--- config.mk ---
export PLATFORM = asap7
export DESIGN_NAME = alu_hilo_sched_flat
export DESIGN_NICKNAME = d
export VERILOG_FILES = /design/src/rtl/alu_hilo_sched_pkg.sv /design/src/rtl/alu_hilo_sched_if.sv /design/src/rtl/alu_hilo_sched_hilo_regfile.sv /design/src/rtl/alu_hilo_sched.sv /design/src/flat_wrapper.sv
export SDC_FILE = /design/constraint.sdc
export NUM_CORES = 1
export LEC_CHECK = 0
export BUFFER_PORTS_ARGS = -buffer_cell BUFx2_ASAP7_75t_R
export CORE_MARGIN = 1.2
export CORE_UTILIZATION = 50
export CORNER = BC
export DETAILED_ROUTE_END_ITERATION = 16
export HOLD_SLACK_MARGIN = 2.0
export PLACE_DENSITY = 0.9
export SLEW_MARGIN = 15
export SYNTH_ARGS = -nofsm -noshare
export SYNTH_HDL_FRONTEND = slang
export SYNTH_SLANG_ARGS = --single-unit
--- constraint.sdc ---
# times in ps, capacitances in fF
create_clock -name clk_i -period 190 [get_ports clk_i]
set_input_delay 19 -clock clk_i [delete_from_list [all_inputs] [get_ports clk_i]]
set_output_delay 19 -clock clk_i [all_outputs]
set_load 5 [all_outputs]
--- src/rtl/alu_hilo_sched_pkg.sv ---
// Shared op encodings, FSM state type and op-class helpers for the ALU issue controller.
package alu_hilo_sched_pkg;

    localparam int unsigned OpW   = 5;
    localparam int unsigned DataW = 32;

    localparam logic [OpW-1:0] ALUOP_NOP   = 5'd0;
    localparam logic [OpW-1:0] ALUOP_ADD   = 5'd1;
    localparam logic [OpW-1:0] ALUOP_ADDU  = 5'd2;
    localparam logic [OpW-1:0] ALUOP_SUB   = 5'd3;
    localparam logic [OpW-1:0] ALUOP_SUBU  = 5'd4;
    localparam logic [OpW-1:0] ALUOP_AND   = 5'd5;
    localparam logic [OpW-1:0] ALUOP_OR    = 5'd6;
    localparam logic [OpW-1:0] ALUOP_XOR   = 5'd7;
    localparam logic [OpW-1:0] ALUOP_NOR   = 5'd8;
    localparam logic [OpW-1:0] ALUOP_SLT   = 5'd9;
    localparam logic [OpW-1:0] ALUOP_SLTU  = 5'd10;
    localparam logic [OpW-1:0] ALUOP_SLL   = 5'd11;
    localparam logic [OpW-1:0] ALUOP_SRL   = 5'd12;
    localparam logic [OpW-1:0] ALUOP_SRA   = 5'd13;
    localparam logic [OpW-1:0] ALUOP_MULT  = 5'd14;
    localparam logic [OpW-1:0] ALUOP_MULTU = 5'd15;
    localparam logic [OpW-1:0] ALUOP_DIV   = 5'd16;
    localparam logic [OpW-1:0] ALUOP_DIVU  = 5'd17;
    localparam logic [OpW-1:0] ALUOP_LUI   = 5'd18;
    // HI/LO moves live in a range the ALU never decodes.
    localparam logic [OpW-1:0] ALUOP_MFHI  = 5'd24;
    localparam logic [OpW-1:0] ALUOP_MFLO  = 5'd25;
    localparam logic [OpW-1:0] ALUOP_MTHI  = 5'd26;
    localparam logic [OpW-1:0] ALUOP_MTLO  = 5'd27;

    typedef enum logic [1:0] {
        StIdle,
        StExec,
        StMdWait,
        StResp
    } state_e;

    function automatic logic is_mul(input logic [OpW-1:0] op);
        return (op == ALUOP_MULT) || (op == ALUOP_MULTU);
    endfunction

    function automatic logic is_div(input logic [OpW-1:0] op);
        return (op == ALUOP_DIV) || (op == ALUOP_DIVU);
    endfunction

    function automatic logic is_hilo_move(input logic [OpW-1:0] op);
        return (op == ALUOP_MFHI) || (op == ALUOP_MFLO) ||
               (op == ALUOP_MTHI) || (op == ALUOP_MTLO);
    endfunction

endpackage

--- src/rtl/alu_hilo_sched_if.sv ---
// Request/response handshake bundle between issue logic and the ALU issue controller.
interface alu_hilo_sched_if;
    import alu_hilo_sched_pkg::*;

    logic             req_valid;
    logic             req_ready;
    logic [OpW-1:0]   op;
    logic [DataW-1:0] src0;
    logic [DataW-1:0] src1;

    logic             res_valid;
    logic             res_ready;
    logic [DataW-1:0] res_data;
    logic             res_zero;

    modport master (
        output req_valid, op, src0, src1, res_ready,
        input  req_ready, res_valid, res_data, res_zero
    );

    modport slave (
        input  req_valid, op, src0, src1, res_ready,
        output req_ready, res_valid, res_data, res_zero
    );

endinterface

--- src/rtl/alu_hilo_sched_hilo_regfile.sv ---
// Architectural HI/LO register pair with independent write enables.
module alu_hilo_sched_hilo_regfile
    import alu_hilo_sched_pkg::*;
(
    input  logic             clk_i,
    input  logic             rst_i,
    input  logic             hi_we_i,
    input  logic             lo_we_i,
    input  logic [DataW-1:0] hi_wdata_i,
    input  logic [DataW-1:0] lo_wdata_i,
    output logic [DataW-1:0] hi_o,
    output logic [DataW-1:0] lo_o
);

    logic [DataW-1:0] hi_q, hi_d;
    logic [DataW-1:0] lo_q, lo_d;

    always_comb begin
        hi_d = hi_we_i ? hi_wdata_i : hi_q;
        lo_d = lo_we_i ? lo_wdata_i : lo_q;
    end

    always_ff @(posedge clk_i) begin
        if (rst_i) begin
            hi_q <= '0;
            lo_q <= '0;
        end else begin
            hi_q <= hi_d;
            lo_q <= lo_d;
        end
    end

    assign hi_o = hi_q;
    assign lo_o = lo_q;

endmodule

--- src/rtl/alu_hilo_sched.sv ---
// Issue controller in front of the combinational ALU: registers operands, owns HI/LO and
// stalls the requester for the modelled MULT/DIV latency.
module alu_hilo_sched
    import alu_hilo_sched_pkg::*;
#(
    parameter int unsigned MUL_LAT = 4,
    parameter int unsigned DIV_LAT = 8
) (
    input  logic             clk_i,
    input  logic             rst_i,
    alu_hilo_sched_if.slave  bus_io,
    output logic [OpW-1:0]   alu_ctrl_o,
    output logic [DataW-1:0] alu_src0_o,
    output logic [DataW-1:0] alu_src1_o,
    input  logic [63:0]      alu_result_i,
    input  logic             alu_zero_i,
    output logic [DataW-1:0] hi_o,
    output logic [DataW-1:0] lo_o,
    output logic             div0_o
);

    localparam int unsigned MaxLat = (MUL_LAT > DIV_LAT) ? MUL_LAT : DIV_LAT;
    localparam int unsigned CntW   = $clog2(MaxLat + 1);

    state_e           state_q;
    logic [OpW-1:0]   op_q;
    logic [OpW-1:0]   alu_ctrl_q;
    logic [DataW-1:0] alu_src0_q;
    logic [DataW-1:0] alu_src1_q;
    logic [CntW-1:0]  cnt_q;
    logic             req_ready_q;
    logic             res_valid_q;
    logic [DataW-1:0] res_data_q;
    logic             res_zero_q;
    logic             div0_q;

    logic             md_done;
    logic             div0_hit;
    logic             hi_we, lo_we;
    logic [DataW-1:0] hi_wdata, lo_wdata;
    logic [DataW-1:0] exec_data;
    logic [DataW-1:0] md_data;

    assign md_done  = (state_q == StMdWait) && (cnt_q == CntW'(1));
    assign div0_hit = is_div(op_q) && (alu_src1_q == '0);
    // A zero divisor leaves HI/LO alone, so the reported word is the old LO.
    assign md_data  = div0_hit ? lo_o : alu_result_i[DataW-1:0];

    always_comb begin
        exec_data = alu_result_i[DataW-1:0];
        case (op_q)
            ALUOP_MFHI:             exec_data = hi_o;
            ALUOP_MFLO:             exec_data = lo_o;
            ALUOP_MTHI, ALUOP_MTLO: exec_data = alu_src0_q;
            default:                exec_data = alu_result_i[DataW-1:0];
        endcase
    end

    always_comb begin
        hi_we    = 1'b0;
        lo_we    = 1'b0;
        hi_wdata = alu_result_i[63:32];
        lo_wdata = alu_result_i[DataW-1:0];
        if (state_q == StExec) begin
            if (op_q == ALUOP_MTHI) begin
                hi_we    = 1'b1;
                hi_wdata = alu_src0_q;
            end
            if (op_q == ALUOP_MTLO) begin
                lo_we    = 1'b1;
                lo_wdata = alu_src0_q;
            end
        end else if (md_done && !div0_hit) begin
            hi_we = 1'b1;
            lo_we = 1'b1;
        end
    end

    alu_hilo_sched_hilo_regfile u_hilo (
        .clk_i      (clk_i),
        .rst_i      (rst_i),
        .hi_we_i    (hi_we),
        .lo_we_i    (lo_we),
        .hi_wdata_i (hi_wdata),
        .lo_wdata_i (lo_wdata),
        .hi_o       (hi_o),
        .lo_o       (lo_o)
    );

    always_ff @(posedge clk_i) begin
        if (rst_i) begin
            state_q     <= StIdle;
            op_q        <= ALUOP_NOP;
            alu_ctrl_q  <= ALUOP_NOP;
            alu_src0_q  <= '0;
            alu_src1_q  <= '0;
            cnt_q       <= '0;
            req_ready_q <= 1'b1;
            res_valid_q <= 1'b0;
            res_data_q  <= '0;
            res_zero_q  <= 1'b0;
            div0_q      <= 1'b0;
        end else begin
            div0_q <= 1'b0;
            case (state_q)
                StIdle: begin
                    if (bus_io.req_valid) begin
                        op_q        <= bus_io.op;
                        alu_ctrl_q  <= is_hilo_move(bus_io.op) ? ALUOP_NOP : bus_io.op;
                        alu_src0_q  <= bus_io.src0;
                        alu_src1_q  <= bus_io.src1;
                        req_ready_q <= 1'b0;
                        if (is_mul(bus_io.op) || is_div(bus_io.op)) begin
                            cnt_q   <= is_div(bus_io.op) ? CntW'(DIV_LAT) : CntW'(MUL_LAT);
                            state_q <= StMdWait;
                        end else begin
                            state_q <= StExec;
                        end
                    end
                end
                StExec: begin
                    res_data_q  <= exec_data;
                    res_zero_q  <= alu_zero_i;
                    res_valid_q <= 1'b1;
                    state_q     <= StResp;
                end
                StMdWait: begin
                    if (md_done) begin
                        res_data_q  <= md_data;
                        res_zero_q  <= alu_zero_i;
                        res_valid_q <= 1'b1;
                        div0_q      <= div0_hit;
                        state_q     <= StResp;
                    end else begin
                        cnt_q <= cnt_q - 1'b1;
                    end
                end
                StResp: begin
                    if (bus_io.res_ready) begin
                        res_valid_q <= 1'b0;
                        req_ready_q <= 1'b1;
                        state_q     <= StIdle;
                    end
                end
                default: state_q <= StIdle;
            endcase
        end
    end

    assign bus_io.req_ready = req_ready_q;
    assign bus_io.res_valid = res_valid_q;
    assign bus_io.res_data  = res_data_q;
    assign bus_io.res_zero  = res_zero_q;
    assign alu_ctrl_o       = alu_ctrl_q;
    assign alu_src0_o       = alu_src0_q;
    assign alu_src1_o       = alu_src1_q;
    assign div0_o           = div0_q;

endmodule

--- src/flat_wrapper.sv ---
// flat-port wrapper written by rule: the top's interface ports become plain ports
module alu_hilo_sched_flat import alu_hilo_sched_pkg::*;
#(
    parameter int unsigned MUL_LAT = 4,
    parameter int unsigned DIV_LAT = 8
)
  (clk_i, rst_i, alu_ctrl_o, alu_src0_o, alu_src1_o, alu_result_i, alu_zero_i, hi_o, lo_o, div0_o, bus_io_req_valid, bus_io_op, bus_io_src0, bus_io_src1, bus_io_res_ready, bus_io_req_ready, bus_io_res_valid, bus_io_res_data, bus_io_res_zero);
  alu_hilo_sched_if bus_io_i ();
  input  logic clk_i;
  input  logic rst_i;
  output logic [OpW-1:0] alu_ctrl_o;
  output logic [DataW-1:0] alu_src0_o;
  output logic [DataW-1:0] alu_src1_o;
  input  logic [63:0] alu_result_i;
  input  logic alu_zero_i;
  output logic [DataW-1:0] hi_o;
  output logic [DataW-1:0] lo_o;
  output logic div0_o;
  input wire logic [$bits(bus_io_i.req_valid)-1:0] bus_io_req_valid;
  input wire logic [$bits(bus_io_i.op)-1:0] bus_io_op;
  input wire logic [$bits(bus_io_i.src0)-1:0] bus_io_src0;
  input wire logic [$bits(bus_io_i.src1)-1:0] bus_io_src1;
  input wire logic [$bits(bus_io_i.res_ready)-1:0] bus_io_res_ready;
  output wire logic [$bits(bus_io_i.req_ready)-1:0] bus_io_req_ready;
  output wire logic [$bits(bus_io_i.res_valid)-1:0] bus_io_res_valid;
  output wire logic [$bits(bus_io_i.res_data)-1:0] bus_io_res_data;
  output wire logic [$bits(bus_io_i.res_zero)-1:0] bus_io_res_zero;
  assign bus_io_i.req_valid = bus_io_req_valid;
  assign bus_io_i.op = bus_io_op;
  assign bus_io_i.src0 = bus_io_src0;
  assign bus_io_i.src1 = bus_io_src1;
  assign bus_io_i.res_ready = bus_io_res_ready;
  assign bus_io_req_ready = bus_io_i.req_ready;
  assign bus_io_res_valid = bus_io_i.res_valid;
  assign bus_io_res_data = bus_io_i.res_data;
  assign bus_io_res_zero = bus_io_i.res_zero;
  alu_hilo_sched #(.MUL_LAT(MUL_LAT), .DIV_LAT(DIV_LAT)) u_core (.clk_i(clk_i), .rst_i(rst_i), .bus_io(bus_io_i), .alu_ctrl_o(alu_ctrl_o), .alu_src0_o(alu_src0_o), .alu_src1_o(alu_src1_o), .alu_result_i(alu_result_i), .alu_zero_i(alu_zero_i), .hi_o(hi_o), .lo_o(lo_o), .div0_o(div0_o));
endmodule
==> results.cfg, run 1 <==
[power_and_ir_drop]
p_leak_nw = 147.7
peakVddDrop_v = 0.009386
power_per_cell_area_nw_per_um2 = 21270

[logic_synthesis]
syn_avg_cell_area_sq_um = 0.1281
yosys_register_bits = 179
synth_xor_xnor_area_share = 0
syn_nets = 1445
ys_seq_area_frac = 0.3117
syn-cell-area_sq_um = 167.5
synthSimpleGateAreaFrac = 0.1670
yosysUniqueCellTypes = 35
synth_compound_area_frac = 0.3993
ys_warn_count = 1
yosys.area_share.adder = 0
postSynthCellCount = 1307
synth_comb_area_leader = compound AO/OA/AOI/OAI gates

[clock_tree]
cts-root-buf = BUFx4
clk_pin_slew_worst_paths_ps = 14
numCtsBuffers = 17
clk_latency_ps = 65
clkSinkCount = 179
htree_num_levels = 4
cts_tree = done
clk_path_buf_depth = 2

[timing]
finClkSkew_ps = 5.445
fmax_ghz = 4.529
final.period_utilization = 1.162
slew-limit-headroom = 0.5587
fin_ws_ps = -30.79
setup_viol = 97
worst_slew_pin_slew_ps = 141.2
rsz0062_at_grt = yes
hold_viol_final = 0
drv_slew = 0
fin_crit_ps = 220.8

[critical_path]
critical_path_class = reg2reg
r2r_start = u_core.alu_src1_o[15]
required_ps = 248
reg2reg_depth = 7
cp.arrival_ps = 279
setup.worst_path.start_class = register
critPathMaxFanout = 24
endpoint_kind = register
worstSetupStartpoint = u_core.alu_src1_o[15]

[flow_run]
cap_violations = 0

[drt]
wl_m2_um = 1615
first_pass_iters = 6
route.detailed.drc = 0
vias = 17130
postRouteAntennaNets = 0
routed-wl-m4_um = 991
drtIter0Drc = 548
viasPerCell = 8.247
drt-total-wl_um = 5944
routedWlPerCell_um = 2.862
m3_length_um = 2961

[cells_and_area]
drive_above_1_share = 0.5805
final_cell_mix = BUFx2, INVx1, DFFHQNx1
diodes = 0
area_growth_pct = 35.57
finalNonFillerCells = 2077
final_common_cell = BUFx2
nets = 2068
fin_util = 0.6875

[grt]
grt_max_degree = 65
grt_pass1_wl_um = 8699
grt_pass1_vias = 15830
grt_overflow_total = 0
grt_use_total = 0.1602

[placed_design]
dpl.hpwl_um = 3755
io_buffers = 306
pre_cts_slack_ps = -17.19
routabilityCongestion = 0.5867
dpl.cell_count = 1737

[floorplan]
start_util = 0.5072
die_w_um = 20.70
num_io_pins = 307
die_h_um = 20.70
num_rows = 67
dieArea_sq_um = 428.5
fp.coreArea_sq_um = 330.2

[run_status]
outcome = complete, but fails checks
violations = setup timing

[worst_hold_path]
min_path_type = in2reg
whs_path_depth = 4
hold_path_startpoint = bus_io_src0[11]
## registers in the layout (all words and copies together) (netlist names)
register and count:
u_core.alu_ctrl_o 5, u_core.alu_src0_o 32, u_core.alu_src1_o 32, u_core.bus_io.req_ready 1, u_core.bus_io.res_data 32, u_core.bus_io.res_valid 1, u_core.bus_io.res_zero 1, u_core.cnt_q 4
u_core.div0_o 1, u_core.op_q 4, u_core.state_q 2, u_core.u_hilo.hi_o 32, u_core.u_hilo.lo_o 32
## worst max-delay path: stages, from the launching register on
cell and delay [ps]:
DFFHQNx1 44, AND4x2 34, AND3x1 20, AND4x2 34, BUFx3 20, BUFx12f 15, OA211x2 26, AOI211x1 10
## cell type report
type	instances	area, sq um
clock buffers	22	4.257
clock inverters	10	1.502
fillers	1235	103.2
inverters	215	9.521
multi-input cells	777	95.06
flip-flops and latches	179	52.28
well taps	134	3.907
repair buffers	740	60.48
## repair_timing
action / in CTS / in global routing
setup buffers: 5 / 4
gates resized for setup: 23 / 17
hold buffers: 294 / 0
gates cloned: 3 / 3
pin swaps: 10 / 31
hold endpoints to repair: 176 / 0
endpoints found under the setup margin: 98 / 104
## cells by family (layout without fill, tap and decap cells)
kind of cell           after synthesis  count (layout)
AO/OA/AOI/OAI                      484             484
buffers and inverters              351             987
AND/OR/NAND/NOR                    293             293
flip-flops                         179             179
## cell usage after synthesis, drive strengths merged
library cell	count	area [sq um]
OR2	69	6.036
OAI21	35	4.082
OAI22	31	4.520
OA31	31	6.780
AO31	3	0.6998
AO22	3	0.3937
NOR2	3	0.3208
AND5	6	0.8748
DFFHQN	179	52.20
AO211	2	0.4666
AND2	15	1.312
AND3	38	3.324
AO21	7	0.6124
OR4	3	0.3062
OR5	37	4.316
AND4	20	2.056
AOI211	95	16.62
OA21	40	4.082
NAND3	5	0.8019
OA22	1	0.1458
BUF	136	10.98
AOI21	34	3.966
OR3	39	3.412
INV	215	9.448
AO221	32	4.666
OA211	170	19.83
NOR3	1	0.1604
NAND2	57	5.045
## per-stage QoR
| stage | TNS (ps) | total power, mW | hold WS [ps] | cell area [sq um] |
|---|---|---|---|---|
| 2_1_floorplan | -368.7 | 2.898 | 27.89 | 167.8 |
| 3_3_place_gp | -1173 | 3.330 | 38.67 | 197.2 |
| 3_5_place_dp | -1411 | 3.347 | 39.42 | 197.2 |
| 4_1_cts | -1647 | 4.742 | 2.097 | 225.8 |
| 5_1_grt | -2378 | 4.898 | 2.320 | 227.0 |
| 6_report | -2213 | 4.828 | 4.345 | 227.0 |
## worst paths after layout
path / end / slack [ps]
setup reg to reg: u_core.u_hilo.lo_o[16] / -31
hold / removal: u_core.alu_src0_o[11] / 4
hold reg to reg: u_core.u_hilo.hi_o[1] / 52
setup / recovery: u_core.u_hilo.lo_o[16] / -31
## power by group
group | switching [mW] | internal (mW) | leakage, nW
Sequential | 0.110 | 1.63 | 29.4
Combinational | 0.983 | 0.821 | 113
Clock | 0.622 | 0.667 | 4.91
## routing by layer
layer / GRT usage / vias up / part of all wire
M3: 0.3432 / 2067 / 0.50
M1: - / 5968 / -
M4: 0.05974 / 363 / 0.17
M7: 0 / - / 0
M6: 0 / 0 / 0
M2: 0.3108 / 8730 / 0.27
M5: 0.06488 / 0 / 0.063
No activity file was read; power rests on OpenSTA's default activity.
==> inputs of run 2 (changes only) <==
- CELL_PAD_IN_SITES_DETAIL_PLACEMENT: unset -> 0
- CELL_PAD_IN_SITES_GLOBAL_PLACEMENT: unset -> 1
- CORE_UTILIZATION: 50 -> 39
- PLACE_DENSITY: 0.9 -> 0.83
==> run 2 against run 1 <==
  * The run still ends with setup timing unresolved
  * First-iteration DRC count is 35% lower
  * Via count shrank 1.1%
  * Core utilization fell by 14 points
  * Critical path depth fell by 2
  * Combinational power up 6%
==> results.cfg, run 2 (same netlist as run 1, synthesis figures left out) <==
[run_status]
outcome = complete, but fails checks
violations = setup timing

[floorplan]
num_io_pins = 307
fp.coreArea_sq_um = 423.3
die_h_um = 23.12
num_rows = 76
die_w_um = 23.12
dieArea_sq_um = 534.6
start_util = 0.3956

[cells_and_area]
n_fill_cell = 2118
area_growth_pct = 39.13
regArea_sq_um = 52.27
multi_input_area_sq_um = 95.66
finalNonFillerCells = 2151
fin_util = 0.5504
final_cell_mix = BUFx2, INVx1, DFFHQNx1
drive_above_1_share = 0.5938
final_common_cell = BUFx2
nets = 2124
diodes = 0

[critical_path]
crit_chain = OR5x2 -> BUFx6f -> OR5x1 -> OA211x2 -> AOI211x1
reg2reg_depth = 5
reg2reg_to = u_core.bus_io.res_data[14]
r2r_start = u_core.op_q[4]
critical_path_class = reg2reg
cp.arrival_ps = 266
critPathMaxFanout = 8
crit_buf_inv = 1
worstSetupStartpoint = u_core.op_q[4]
endpoint_kind = register
setup.worst_path.start_class = register
critPathTopFamily = simple AND/OR/NAND/NOR gates
cpPeakStageDelay_ps = 54
crit_slowest_cell = DFFHQNx2
reg2reg_slack_ps = -26
required_ps = 240

[timing]
hold_viol_final = 0
fmax_ghz = 4.622
setup_tns_ps = -2105
slew-limit-headroom = 0.6295
setup_viol = 97
drv_slew = 0
worst_slew_pin_slew_ps = 118.6
rsz0062_at_grt = yes
fin_ws_ps = -26.34
finClkSkew_ps = 4.699
fin_crit_ps = 216.3
whs_ps = 5.418
final.period_utilization = 1.139

[clock_tree]
numCtsBuffers = 17
cts_tree = done
clkSinkCount = 179
clk_pin_slew_worst_paths_ps = 14
clk_path_buf_depth = 2
clk_latency_ps = 65
cts-root-buf = BUFx4
htree_num_levels = 4

[placed_design]
routabilityCongestion = 0.5950
io_buffers = 306
pre_cts_slack_ps = -22.62
dpl.hpwl_um = 4133
dpl.cell_count = 1787

[flow_run]
cap_violations = 0

[grt]
grt_util_m3 = 0.2622
grt_overflow_total = 0
top_usage_layer = M2
grt_use_total = 0.1303
grt_max_degree = 50
grt_use_m4 = 0.04531
grt_pass1_vias = 15310
m2_usage = 0.2955
grt_pass1_wl_um = 8713

[power_and_ir_drop]
power_per_cell_area_nw_per_um2 = 20950
p_leak_nw = 154.8
peakVddDrop_v = 0.007705

[drt]
vias = 16940
drtIter0Drc = 358
routedWlPerCell_um = 2.800
drt-total-wl_um = 6023
viasPerCell = 7.876
route.detailed.drc = 0
first_pass_iters = 5
postRouteAntennaNets = 0

[worst_hold_path]
min_path_type = in2reg
whs_path_depth = 4
hold_path_startpoint = rst_i
hold_end = u_core.u_hilo.lo_o[11]
==> run 2: cell types whose count changed in the layout (fill, tap and decap cells not counted), moves of 4 or more <==
cell | previous run | this run
NAND2x2 | 1 | 6
NAND2x1 | 56 | 51
BUFx3 | 73 | 104
INVx3 | 1 | 7
BUFx6f | 61 | 81
BUFx2 | 601 | 609
INVx5 | 5 | 1
==> run 2: routing by layer <==
metal	wire, um	part of all wire
M4	824	0.14
M6	0	0
M7	0	0
M3	2886	0.48
M5	227	0.038
M2	2086	0.35
==> run 2: cell type report <==
type                       count  share of cell area
clock inverter                 6            0.002003
clock buffer                  26             0.02040
inverter                     215             0.04099
tap                          152             0.01902
timing repair buffer         795              0.2826
sequential                   179              0.2244
multi-input combinational    778              0.4106
==> run 2: how the worst max path moves through the flow <==
stage / to / slack, ps / depth (start not counted)
2_1_floorplan: u_core.u_hilo.lo_o[0] / -7 / 7
3_3_place_gp: u_core.u_hilo.hi_o[11] / -20 / 6
3_5_place_dp: u_core.u_hilo.hi_o[10] / -23 / 6
4_1_cts: u_core.u_hilo.lo_o[6] / -21 / 6
5_1_grt: u_core.u_hilo.lo_o[7] / -29 / 6
6_report: u_core.bus_io.res_data[14] / -26 / 5
==> run 2: metrics by stage <==
stage	power [mW]	instance area (sq um)
after global routing	4.985	233.0
final	4.882	233.0
after global placement	3.427	201.3
after floorplan	2.898	167.8
after CTS	4.827	231.1
after detailed placement	3.436	201.3
==> run 2: worst reg2reg max path: stages (launching register included) <==
cell and delay [ps]:
DFFHQNx2 54, OR5x2 51, BUFx6f 22, OR5x1 33
OA211x2 28, AOI211x1 12
==> run 2: power breakdown <==
group          internal [mW]  leakage (nW)  switching, mW  total, mW
Sequential              1.63          29.4         0.0964       1.72
Combinational          0.891           121           1.01       1.90
Clock                  0.700          4.75          0.561       1.26
==> run 2: repair_timing <==
action                                  CTS  global route
resized for setup                        37            22
gates cloned                              8             7
pin swaps                                39            18
endpoints found under the setup margin   98           116
hold buffers                            293             8
endpoints found under the hold margin   179             8
setup buffers                            14             5
